File: config.mk
export PLATFORM = asap7
export DESIGN_NAME = noc_traffic_injector
export DESIGN_NICKNAME = d
export VERILOG_FILES = /design/src/rtl/noc_traffic_injector.sv
export SDC_FILE = /design/constraint.sdc
export NUM_CORES = 1
export LEC_CHECK = 0
export ABC_AREA = 1
export BUFFER_PORTS_ARGS = -buffer_cell BUFx2_ASAP7_75t_R
export CAP_MARGIN = 20
export CORE_MARGIN = 1
export CORE_UTILIZATION = 55
export CORNER = TC
export DETAILED_ROUTE_END_ITERATION = 8
export PLACE_DENSITY = 0.77
export SLEW_MARGIN = 20
export SYNTH_ARGS = -nofsm -noshare
export SYNTH_HDL_FRONTEND = slang
export SYNTH_SLANG_ARGS = --single-unit
File: constraint.sdc
# times in ps, capacitances in fF
create_clock -name clk -period 470 [get_ports clk]
set_input_delay 70.5 -clock clk [delete_from_list [all_inputs] [get_ports clk]]
set_output_delay 70.5 -clock clk [all_outputs]
set_load 1 [all_outputs]
File: src/rtl/noc_traffic_injector.sv
// noc_traffic_injector: credit-based NoC packet source; define NOC_INJ_RANDGAP_EN for LFSR-driven inter-packet gaps.
module noc_traffic_injector #(
  parameter int DW = 32,
  parameter int CREDITS = 4,
  parameter int PKT_LEN = 4,
  parameter int NUM_PKTS = 250,
  parameter int GAP = 2,
  parameter logic [7:0] SRC_ID = 8'd0,
  parameter logic [7:0] DST_ID = 8'd1
) (
  input  logic          clk,
  input  logic          rstn,
  input  logic          start,
  output logic          valid,
  input  logic          ready,
  output logic [DW-1:0] data,
  input  logic          credit_upd,
  output logic          done,
  output logic [31:0]   flit_cnt,
  output logic          cred_err
);
  localparam int CW = $clog2(CREDITS + 1);
  typedef enum logic [1:0] {S_IDLE, S_SEND, S_GAP, S_DONE} state_t;
  state_t state, state_nxt;
  logic [CW-1:0] credit_cnt;
  logic [15:0] pkt_seq, gap_cnt, gap_len;
  logic [7:0] flit_idx;
  logic [1:0] typ;
  logic xfer, last;
  assign valid = (state == S_SEND) && (credit_cnt != '0);
  assign xfer = valid && ready;
  assign last = flit_idx == 8'(PKT_LEN - 1);
  assign done = state == S_DONE;
  assign typ = (PKT_LEN == 1) ? 2'b11 : (flit_idx == 8'd0) ? 2'b01 : last ? 2'b10 : 2'b00;
`ifdef NOC_INJ_RANDGAP_EN
  logic [15:0] lfsr, lfsr_nxt;
  assign lfsr_nxt = {lfsr[0] ^ lfsr[2] ^ lfsr[3] ^ lfsr[5], lfsr[15:1]};
  assign gap_len = {12'd0, lfsr_nxt[3:0]};
  always_ff @(posedge clk)
    if (!rstn) lfsr <= 16'hACE1;
    else if (xfer && last) lfsr <= lfsr_nxt;
`else
  assign gap_len = 16'(GAP);
`endif
  always_comb begin
    data = '0;
    data[DW-1:DW-2] = typ;
    if (flit_idx == 8'd0) begin
      data[DW-3:DW-10] = DST_ID;
      data[DW-11:DW-18] = data[DW-11:DW-18] | SRC_ID;
      data[15:0] = data[15:0] | pkt_seq;
    end else begin
      data[23:8] = pkt_seq;
      data[7:0] = flit_idx;
    end
  end
  always_comb begin
    state_nxt = state;
    case (state)
      S_IDLE: state_nxt = start ? S_SEND : S_IDLE;
      S_SEND: if (xfer && last)
        state_nxt = (pkt_seq == 16'(NUM_PKTS - 1)) ? S_DONE : (gap_len == '0) ? S_SEND : S_GAP;
      S_GAP: state_nxt = (gap_cnt == '0) ? S_SEND : S_GAP;
      default: state_nxt = S_DONE;
    endcase
  end
  always_ff @(posedge clk) begin
    if (!rstn) begin
      state <= S_IDLE;
      credit_cnt <= CW'(CREDITS);
      pkt_seq <= '0;
      flit_idx <= '0;
      gap_cnt <= '0;
      flit_cnt <= '0;
      cred_err <= 1'b0;
    end else begin
      state <= state_nxt;
      if (xfer && !credit_upd) credit_cnt <= credit_cnt - 1'b1;
      else if (!xfer && credit_upd) begin
        if (credit_cnt == CW'(CREDITS)) cred_err <= 1'b1;
        else credit_cnt <= credit_cnt + 1'b1;
      end
      if (xfer) begin
        flit_cnt <= flit_cnt + 1;
        flit_idx <= last ? 8'd0 : flit_idx + 8'd1;
        if (last) pkt_seq <= pkt_seq + 16'd1;
        if (last && gap_len != '0) gap_cnt <= gap_len - 16'd1;
      end
      if (state == S_GAP && gap_cnt != '0) gap_cnt <= gap_cnt - 16'd1;
    end
  end
endmodule

## After elaboration in Yosys (flattened, before gate mapping)

Index checks and enable logic that the tools add are counted.

- Bitwise gates (word level): 1
- Eq/ne operators: 8
- Reduce and logical (&&, ||, !) cells: 20
- Add/sub/neg operators: 6
- Mux-type cells: 15

Operators with widths:

| cell | number |
|---|---|
| $mux 16 | 3 |
| $add 32x1->32 const B | 1 |
| $mux 24 | 1 |
| $add 16x1->16 const B | 1 |
| $eq 16x8->1 const B | 1 |
| $logic_not 16->1 | 1 |
| $reduce_bool 16->1 | 1 |
| $sub 16x1->16 const B | 1 |
| $mux 3 | 3 |
| $add 8x1->8 const B | 1 |
| $eq 8x2->1 const B | 1 |
| $logic_not 8->1 | 1 |
| $mux 2 | 4 |
| $mux 8 | 1 |
| $logic_and 1x1->1 | 6 |
| $pmux 2 s3 | 1 |
| $reduce_and 2->1 | 3 |
| $reduce_bool 2->1 | 3 |
| $eq 2x2->1 const B | 2 |
| $add 3x1->3 const B | 1 |
| $eq 3x3->1 const B | 1 |
| $reduce_and 3->1 | 1 |
| $reduce_bool 3->1 | 1 |
| $sub 3x1->3 const B | 1 |
| 7 further kinds | 9 |

- Word-level logic and storage cells: 57
- Output and inout bits: 67
- Flip-flop bits (word level): 78
- Bits of input ports: 5

## Logic depth before layout (Yosys ltp)

Gate-level depths: netlist of run 1.

- Depth in word-level cells: 7
- Depth in mapped cells: 10
- Mapped depth without buffers: 10

## Worst setup path after synthesis of run 1

Ideal clock, no wire load.

- Path type: register to output
- Start point: register flit_idx[4]
- End point: output data[13]
- Path buffers: 3
- Data required time: 399.5 ps
- Arrival time: 236.9 ps
- Stages on the path, launching flop included: 9
- Path slack: 162.6 ps
- Path through: DFFHQNx1 BUFx3 NAND2x1 OR3x1 OR3x1 BUFx3 BUFx3 NOR2x1 AO21x1

- Word-level cells in the longest chain between the ends: 2

RTL lines:

| element | line | source |
|---|---|---|
| start: declaration | 27 | `logic [7:0] flit_idx;` |
| start signal: assignment | 85 | `flit_idx <= last ? 8'd0 : flit_idx + 8'd1;` |
| $logic_not 8->1 | 48 | `if (flit_idx == 8'd0) begin` |
| $mux 24 | 48 |  |
| end: declaration | 16 | `output logic [DW-1:0] data,` |

Every way passes these cells.

## Worst setup path after layout of run 1

- Start point: register flit_idx[4]
- End point: output data[2]

The elaborated chain is that of the path after synthesis.

==> results of run 1 <==
## metrics by stage
stage	util, %	setup slack [ps]	cells	instance area [um^2]	total power [mW]
after floorplan	-	163	735	82.9	0.436
after global placement	59.5	122	865	88.2	0.449
after detailed placement	59.5	118	865	88.2	0.452
after CTS	60.7	44.0	881	90.0	0.577
after global routing	60.7	33.5	881	90.0	0.594
final	60.7	45.6	881	90.0	0.575
## cell usage after synthesis (9+ instances only)
| cell type | n | area [um^2] |
|---|---|---|
| NOR3x1 | 13 | 2.08 |
| NAND2x1 | 119 | 10.4 |
| XOR2x2 | 17 | 2.73 |
| AO21x1 | 32 | 2.80 |
| AOI21x1 | 60 | 7.00 |
| AND3x1 | 29 | 2.54 |
| OR3x1 | 9 | 0.787 |
| NOR2x1 | 125 | 10.9 |
| INVx1 | 97 | 4.24 |
| NAND3x1 | 12 | 1.92 |
| DFFHQNx1 | 78 | 22.7 |
| OAI21x1 | 33 | 3.85 |
| BUFx2 | 20 | 1.46 |
| AND2x2 | 23 | 2.01 |
| OA21x2 | 21 | 2.14 |
## cells in the final DEF, fill, tap and decap left out, types with 6 or more instances in the layout
| master | count |
|---|---|
| NOR3x1 | 13 |
| NOR2x1 | 125 |
| NAND3x1 | 12 |
| AO21x1 | 32 |
| DFFHQNx1 | 78 |
| TIELOx1 | 6 |
| AND3x1 | 29 |
| BUFx4 | 9 |
| NAND2x2 | 7 |
| BUFx2 | 66 |
| NOR2x2 | 7 |
| AND4x1 | 6 |
| OA21x2 | 21 |
| INVx1 | 96 |
| AOI21x1 | 60 |
| NAND2x1 | 119 |
| AND2x2 | 23 |
| OAI21x1 | 33 |
| OR3x1 | 9 |
| XOR2x2 | 17 |
## how the worst min path moves through the flow
stage / end / startpoint / slack, ps / cells past startpoint
2_1_floorplan: flit_cnt[8] / flit_cnt[8] / 60 / 1
3_3_place_gp: gap_cnt[0] / gap_cnt[0] / 63 / 1
3_5_place_dp: gap_cnt[0] / gap_cnt[0] / 64 / 1
4_1_cts: cred_err / credit_upd / 45 / 3
5_1_grt: cred_err / credit_upd / 45 / 3
6_report: cred_err / credit_upd / 48 / 3
## layer usage
layer	up-vias	GRT usage (%)	wire length, um
M2	3254	21.7	610
M7	-	0	0
M3	300	19.1	769
M5	0	2.61	45
M4	63	1.84	117
M6	0	0	0
M1	2394	-	-
## sequential cells by signal, indices dropped and copies added (netlist names)
register,cells
flit_idx,8
flit_cnt,32
pkt_seq,16
cred_err,1
gap_cnt,16
credit_cnt,3
state,2
## power by group
part / total [mW] / switching, mW / internal [mW] / leakage (nW)
logic: 0.215 / 0.135 / 0.0804 / 63.4
clock network: 0.131 / 0.0737 / 0.0571 / 2.11
registers: 0.229 / 0.0126 / 0.216 / 17.1
total: 0.575 / 0.221 / 0.354 / 82.6
## cell type report
| class | instances | area share (%) |
|---|---|---|
| Tie cell | 6 | 0.292 |
| Sequential cell | 78 | 25.3 |
| Clock inverter | 3 | 0.340 |
| Tap cell | 90 | 2.92 |
| Multi-Input combinational cell | 519 | 58.6 |
| Clock buffer | 13 | 1.59 |
| Timing Repair Buffer | 71 | 5.92 |
| Inverter | 101 | 5.02 |
## logic make-up after synthesis
| kind of cell | count (synthesis) | synth area share [%] |
|---|---|---|
| compound gates | 148 | 19.5 |
| buf+inv | 132 | 8.66 |
| other cells | 1 | 0.0529 |
| flops | 78 | 27.5 |
| simple gates | 352 | 40.6 |
| xor+xnor | 19 | 3.68 |
## worst max-delay path, delay by kind of cell, from the launching register on
kind                   cells  cell delay [ps]
AOI/OAI and AO/OA          1               24
buffers and inverters      3               93
DFF                        1               84
and+or+nand+nor            3               87
==> out/qor.yml, run 1 <==
finalCritPeriodShare_pct: 90.3
cp_max_fo: 26
startpoint: "flit_idx[4]"
r2r_slack_ps: 121
drc: 0
maxCapViolCount: 0
gp_congestion: 0.554
fmax_mhz: 2360
post-route-min-period_ps: 424
ys_ff_latch: 78
cp.required_ps: 400
synthArstFlopShare_pct: 0
pwr_density_cell_nw_per_um2: 6390
skew_ps: 4.56
status: "completed"
path_cells: "NAND2x1, OR3x1, OR3x1, BUFx3, INVx2, AO21x1, BUFx2"
cts_sinks: 78
track_usage_pct: 9.35
area_delta_synth_final_pct: 8.78
r2r-start: "state[1]"
multi_input_area_um2: 52.8
diodes: 0
ant_nets: 0
slowest_stage: "DFFHQNx1"
seq_area_um2: 22.7
rr_worst_depth: 9
timing.rr.end: "credit_cnt[1]"
power.leakage_nw: 82.6
post-dp-hpwl_mm: 1.21
cts_setup_buffers: 0
final_layout_size_suffix_gt1_share_pct: 21.6
overflow: 0
dr.pass1.iters: 4
arrival_ps: 354
rsz0062_at_grt: "no"
drv_slew: 0
setup_viol: 0
cts-root-buf: "BUFx4"
wl_mm: 1.54
syn_avg_cell_area_um2: 0.113
grt_pass1_vias: 5691
syn_area_um2: 82.7
post_cts_resized: 0
num_rows: 45
synth_cells: 730
ys_seq_area_share_pct: 27.5
vias: 6011
final_hold_viol_count: 0
grt_pass1_wl_mm: 2.57
insertion_delay_ps: 64
tns_ps: 0
nets: 791
path_common_cell: "OR3x1"
numCtsBuffers: 9
cts_max_path_buffers: 2
drt-initial-drc-count: 120
start_util_pct: 55.8
hp-class: "in2reg"
worst_slew_pin_slew_ps: 127
synth_flop_cell: "DFFHQNx1"
wire_per_inst_um: 1.75
vias_per_cell: 6.82
critPathKind: "reg2out"
port-buffer-count: 65
hold_buffers: 0
startpoint_type: "flip-flop"
peakVddDrop_v: 0.00246
grt_max_degree: 30
ys_types: 28
coreArea_um2: 148
endpoint_kind: "output pin"
crit_path_max_incr_delay_ps: 84
hold_ws_ps: 48.1
die-height_um: 14.3
cts_htree_levels: 3
io_pins: 72
cts_tree: "built"
dieArea_um2: 203
die_w_um: 14.3
path_clk_slew_ps: 25
yosys_warnings: 1
fillers: 843
crit_end: "data[2]"
slew_headroom_pct: 60.2
Power figures use the tool's default switching activity.
==> inputs of run 2 (changes only) <==
CTS_BUF_LIST = BUFx4_ASAP7_75t_R   (was default)
==> out/qor.yml, run 2 (synthesis results as in run 1) <==
numCtsBuffers: 9  # unchanged
finalNonFillerCells: 881  # unchanged
ant_nets: 0  # unchanged
multi_input_area_um2: 52.8  # unchanged
finish.utilization_pct: 60.5  # -0.16 points
cp_max_fo: 26  # unchanged
skew_ps: 4.47  # -0.0846 ps
cts-root-buf: "BUFx4"
status: "completed"
drv_slew: 0  # unchanged
p_sw_share_pct: 39.4  # +0.98 points
dp_slack_ps: 118  # unchanged
setup_ws_ps: 45.7  # +0.0874 ps
seq_area_um2: 22.7  # unchanged
pwr-share-comb_pct: 38.3  # +0.9 points
cp.required_ps: 400  # about the same
m2Wirelength_um: 624  # +2.3%
grt_pass1_wl_mm: 2.56  # -0.27%
cts_max_path_buffers: 2  # unchanged
cts_tree: "built"
final_hold_viol_count: 0  # unchanged
drc: 0  # unchanged
nets: 791  # unchanged
diodes: 0  # unchanged
hold_buffers: 0  # unchanged
power_mw: 0.562  # -2.2%
route.m3.wl_um: 769  # unchanged
path_clk_slew_ps: 26  # about the same
final_cell_mix: "125 x NOR2x1, 119 x NAND2x1, 96 x INVx1, 78 x DFFHQNx1, 65 x BUFx2"
wl_mm: 1.54  # unchanged
internal_power_mw: 0.340  # -3.8%
grt_max_degree: 30  # unchanged
dr.pass1.iters: 4  # unchanged
die_w_um: 14.3  # unchanged
num_rows: 45  # unchanged
finalCritPeriodShare_pct: 90.3  # about the same
seqPwrFrac_pct: 40.7  # +0.9 points
place_inst: 865  # unchanged
power.leakage_nw: 82.3  # -0.45%
worst_slew_pin_slew_ps: 129  # +1.26 ps
vias_per_cell: 6.81  # -0.20%
switchingPower_mw: 0.221  # +0.29%
p_clk_share_pct: 21.0  # -1.8 points
gp_congestion: 0.554  # unchanged
post_cts_resized: 0  # unchanged
top_register: "flit_cnt"
fmax_mhz: 2360  # about the same
post-dp-hpwl_mm: 1.21  # unchanged
endpoint_kind: "output pin"
peakVddDrop_v: 0.00293  # +19%
reg.largest.list: "flit_cnt: 32 flops, gap_cnt: 16 flops, pkt_seq: 16 flops"
cts_sinks: 78  # unchanged
drt-initial-drc-count: 112  # -6.7%
grt_pass1_vias: 5690  # -0.018%
start_util_pct: 55.8  # unchanged
overflow: 0  # unchanged
insertion_delay_ps: 64  # about the same
tns_ps: 0  # unchanged
fillers: 844  # +0.12%
coreArea_um2: 148  # unchanged
critPathKind: "reg2out"
startpoint_type: "flip-flop"
arrival_ps: 354  # about the same
io_pins: 72  # unchanged
dieArea_um2: 203  # unchanged
final_common_cell: "NOR2x1"
vias: 5999  # -0.20%
wire_per_inst_um: 1.75  # unchanged
cts_htree_levels: 3  # unchanged
area_delta_synth_final_pct: 8.50
cts_setup_buffers: 0  # unchanged
routed-wl-m4_um: 104  # -11%
final_layout_size_suffix_gt1_share_pct: 21.6  # unchanged
largest_register_ffs: 32  # unchanged
maxCapViolCount: 0  # unchanged
port-buffer-count: 65  # unchanged
track_usage_pct: 9.32  # -0.034 points
post-route-min-period_ps: 424  # -0.0874 ps
rsz0062_at_grt: "no"
setup_viol: 0  # unchanged
die-height_um: 14.3  # unchanged
pwr_density_cell_nw_per_um2: 6260  # -1.9%
hp-class: "in2reg"
slew_headroom_pct: 59.8  # -0.39 points
[run 2: cell types whose count changed in the layout (fill, tap and decap cells not counted), sizes merged]
cell and change:
BUF -3, INV +3
[run 2: power by group through the flow]
stage               combinational [mW]  sequential, mW  clock, mW
floorplan                        0.200           0.237          0
global placement                 0.212           0.237          0
detailed placement               0.215           0.238          0
CTS                              0.215           0.229      0.119
global route                     0.226           0.230      0.125
finish                           0.215           0.229      0.118
[run 2: layout make-up]
type / count / area share [%]
multi-input combinational: 519 / 58.8
sequential: 78 / 25.3
timing repair buffer: 71 / 5.93
inverter: 101 / 5.04
tap: 90 / 2.92
clock buffer: 10 / 1.14
clock inverter: 6 / 0.536
tie: 6 / 0.292
[run 2: worst paths after layout]
kind / start / to / slack, ps / cells past startpoint
worst min-delay path: credit_upd / cred_err / 48 / 3
worst max-delay path: flit_idx[4] / data[7] / 46 / 7
worst max register to register: state[1] / credit_cnt[1] / 120 / 9
worst min register to register: credit_cnt[2] / credit_cnt[2] / 64 / 2
[run 2: layer usage]
| metal | vias to the layer above | global-route usage [%] | share of wire (%) |
|---|---|---|---|
| M7 | - | 0 | 0 |
| M6 | 0 | 0 | 0 |
| M5 | 0 | 2.49 | 2.9 |
| M4 | 63 | 1.89 | 6.7 |
| M3 | 287 | 19.0 | 50 |
| M2 | 3255 | 21.7 | 40 |
| M1 | 2394 | - | - |
[run 2: per-stage QoR]
step / hold slack (ps) / cell area (um^2)
3_3_place_gp: 62.8 / 88.2
4_1_cts: 45.0 / 89.7
3_5_place_dp: 64.1 / 88.2
6_report: 47.7 / 89.7
5_1_grt: 44.6 / 89.7
2_1_floorplan: 60.5 / 82.9
[run 2: critical path, cell delays in order, from the launching register on]
cell      delay [ps]
DFFHQNx1          84
NAND2x1           15
OR3x1             40
OR3x1             32
BUFx3             41
INVx2             33
AO21x1            24
BUFx2             19
==> inputs of run 3 (changes only) <==
CORE_ASPECT_RATIO = 2   (was default)
CORE_UTILIZATION = 60   (was 55)
PLACE_DENSITY = 0.83   (was 0.77)
==> out/qor.yml, run 3 (synthesis results as in run 1) <==
coreArea_um2: 136  # -8.2%
cts_htree_levels: 3  # unchanged
post-dp-hpwl_mm: 1.35  # +12%
grt_pass1_vias: 5961  # +4.8%
gp_congestion: 0.570  # +2.9%
slew_headroom_pct: 58.3  # -1.5 points
finish.utilization_pct: 66.8  # +6.3 points
insertion_delay_ps: 64  # about the same
setup_ws_ps: 21.1  # -24.5 ps
r2r_slack_ps: 119  # about the same
nets: 791  # unchanged
cp_top_family: "simple AND/OR/NAND/NOR gates"
die_w_um: 10.3  # -28%
timing.rr.end: "gap_cnt[3]"
setup_viol: 0  # unchanged
port-buffer-count: 65  # unchanged
post_cts_resized: 0  # unchanged
slowest_stage: "DFFHQNx1"
rsz0062_at_grt: "no"
grt_max_degree: 33  # +10%
fmax_mhz: 2230  # -5.5%
post-route-min-period_ps: 449  # +24.5 ps
cts_setup_buffers: 0  # unchanged
r2r-start: "state[1]"
arrival_ps: 378  # +25 ps
drc: 0  # unchanged
cp.required_ps: 400  # about the same
path_cells: "NAND2x1, OR3x1, OR3x1, BUFx3, NOR2x1, AO21x1, BUFx2"
vias_per_cell: 6.45  # -5.3%
hold_buffers: 0  # unchanged
cts-root-buf: "BUFx4"
cts_max_path_buffers: 2  # unchanged
largest_register_ffs: 32  # unchanged
holdPathStages: 3  # unchanged
crit_path_max_incr_delay_ps: 83  # about the same
track_usage_pct: 11.1  # +1.8 points
vias: 5886  # -1.9%
wl_mm: 1.68  # +9.1%
cts_tree: "built"
dieArea_um2: 192  # -5.8%
drt-initial-drc-count: 86  # -23%
top_register: "flit_cnt"
power_mw: 0.564  # +0.42%
diodes: 0  # unchanged
worst_slew_pin_slew_ps: 134  # +4.94 ps
critPathBufInv: 2  # -1
num_rows: 61  # +36%
final_hold_viol_count: 0  # unchanged
final_cell_mix: "125 x NOR2x1, 119 x NAND2x1, 96 x INVx1, 78 x DFFHQNx1, 65 x BUFx2"
maxCapViolCount: 0  # unchanged
final_layout_size_suffix_gt1_share_pct: 21.6  # unchanged
place_inst: 897  # +3.7%
finalCritPeriodShare_pct: 95.5  # +5.2 points
tns_ps: 0  # unchanged
path_clk_slew_ps: 24  # about the same
overflow: 0  # unchanged
critPathKind: "reg2out"
hold-path-endpoint: "cred_err"
final_common_cell: "NOR2x1"
cp_max_fo: 14  # -46%
dr.pass1.iters: 4  # unchanged
wire_per_inst_um: 1.84  # +5.3%
numCtsBuffers: 9  # unchanged
grt_pass1_wl_mm: 2.76  # +7.8%
skew_ps: 4.66  # +0.186 ps
hp-class: "in2reg"
area_delta_synth_final_pct: 9.91
finalNonFillerCells: 913  # +3.6%
ant_nets: 0  # unchanged
pwr_density_cell_nw_per_um2: 6210  # -0.87%
hold_start: "credit_upd"
peakVddDrop_v: 0.00314  # +7.2%
fillers: 751  # -11%
cts_sinks: 78  # unchanged
io_pins: 72  # unchanged
endpoint_kind: "output pin"
start_util_pct: 60.8  # +5.0 points
rr_worst_depth: 7  # -2
path_common_cell: "OR3x1"
reg.largest.list: "flit_cnt: 32 flops, gap_cnt: 16 flops, pkt_seq: 16 flops"
status: "completed"
drv_slew: 0  # unchanged
power.leakage_nw: 82.8  # +0.67%
startpoint_type: "flip-flop"
die-height_um: 18.6  # +30%
dp_slack_ps: 94.2  # -23.8 ps
[run 3: changes by cell type in the layout (fill, tap and decap cells not counted)]
cell	delta
BUFx3	-4
BUFx4	+2
INVx2	-2
INVx3	+2
BUFx6f	+4
INVx6	-2
[run 3: power by group]
| group | total (mW) | switching [mW] | leakage (nW) | internal, mW |
|---|---|---|---|---|
| Combinational | 0.218 | 0.136 | 64.0 | 0.0816 |
| Sequential | 0.229 | 0.0128 | 17.1 | 0.216 |
| Clock | 0.117 | 0.0683 | 1.71 | 0.0487 |
[run 3: per-layer routing]
metal,wire length (um),vias up,GRT usage (%)
M1,-,2394,-
M2,500,3176,18.3
M3,1030,247,28.6
M4,80,69,2.01
M5,75,0,3.95
M6,0,0,0
M7,0,-,0
[run 3: worst max path at each step]
stage | start | end | cells past startpoint
after global routing | flit_idx[4] | data[12] | 7
final | flit_idx[4] | data[12] | 7
after global placement | flit_idx[4] | data[12] | 7
after CTS | flit_idx[4] | data[12] | 7
after floorplan | flit_idx[4] | data[13] | 8
after detailed placement | flit_idx[4] | data[12] | 7
[run 3: per-stage QoR]
stage	area, um^2	hold slack, ps
5_1_grt	90.9	47.2
2_1_floorplan	82.9	60.5
6_report	90.9	49.9
3_5_place_dp	89.4	63.8
3_3_place_gp	89.2	62.5
4_1_cts	90.9	47.7
[run 3: cell type report]
type / count / area, um^2 / share of cell area [%]
multi-input combinational: 519 / 52.8 / 58.0
clock inverter: 4 / 0.277 / 0.305
tie: 6 / 0.262 / 0.289
timing repair buffer: 71 / 5.55 / 6.11
clock buffer: 12 / 1.22 / 1.35
tap: 122 / 3.56 / 3.91
sequential: 78 / 22.7 / 25.0
inverter: 101 / 4.52 / 4.97
[run 3: worst register-to-register path, stage by stage (launching register included)]
cell	delay (ps)
DFFHQNx1	68
INVx1	19
NOR2x1	25
OAI21x1	23
NOR2x2	39
NAND2x2	75
NAND2x1	61
AOI21x1	26
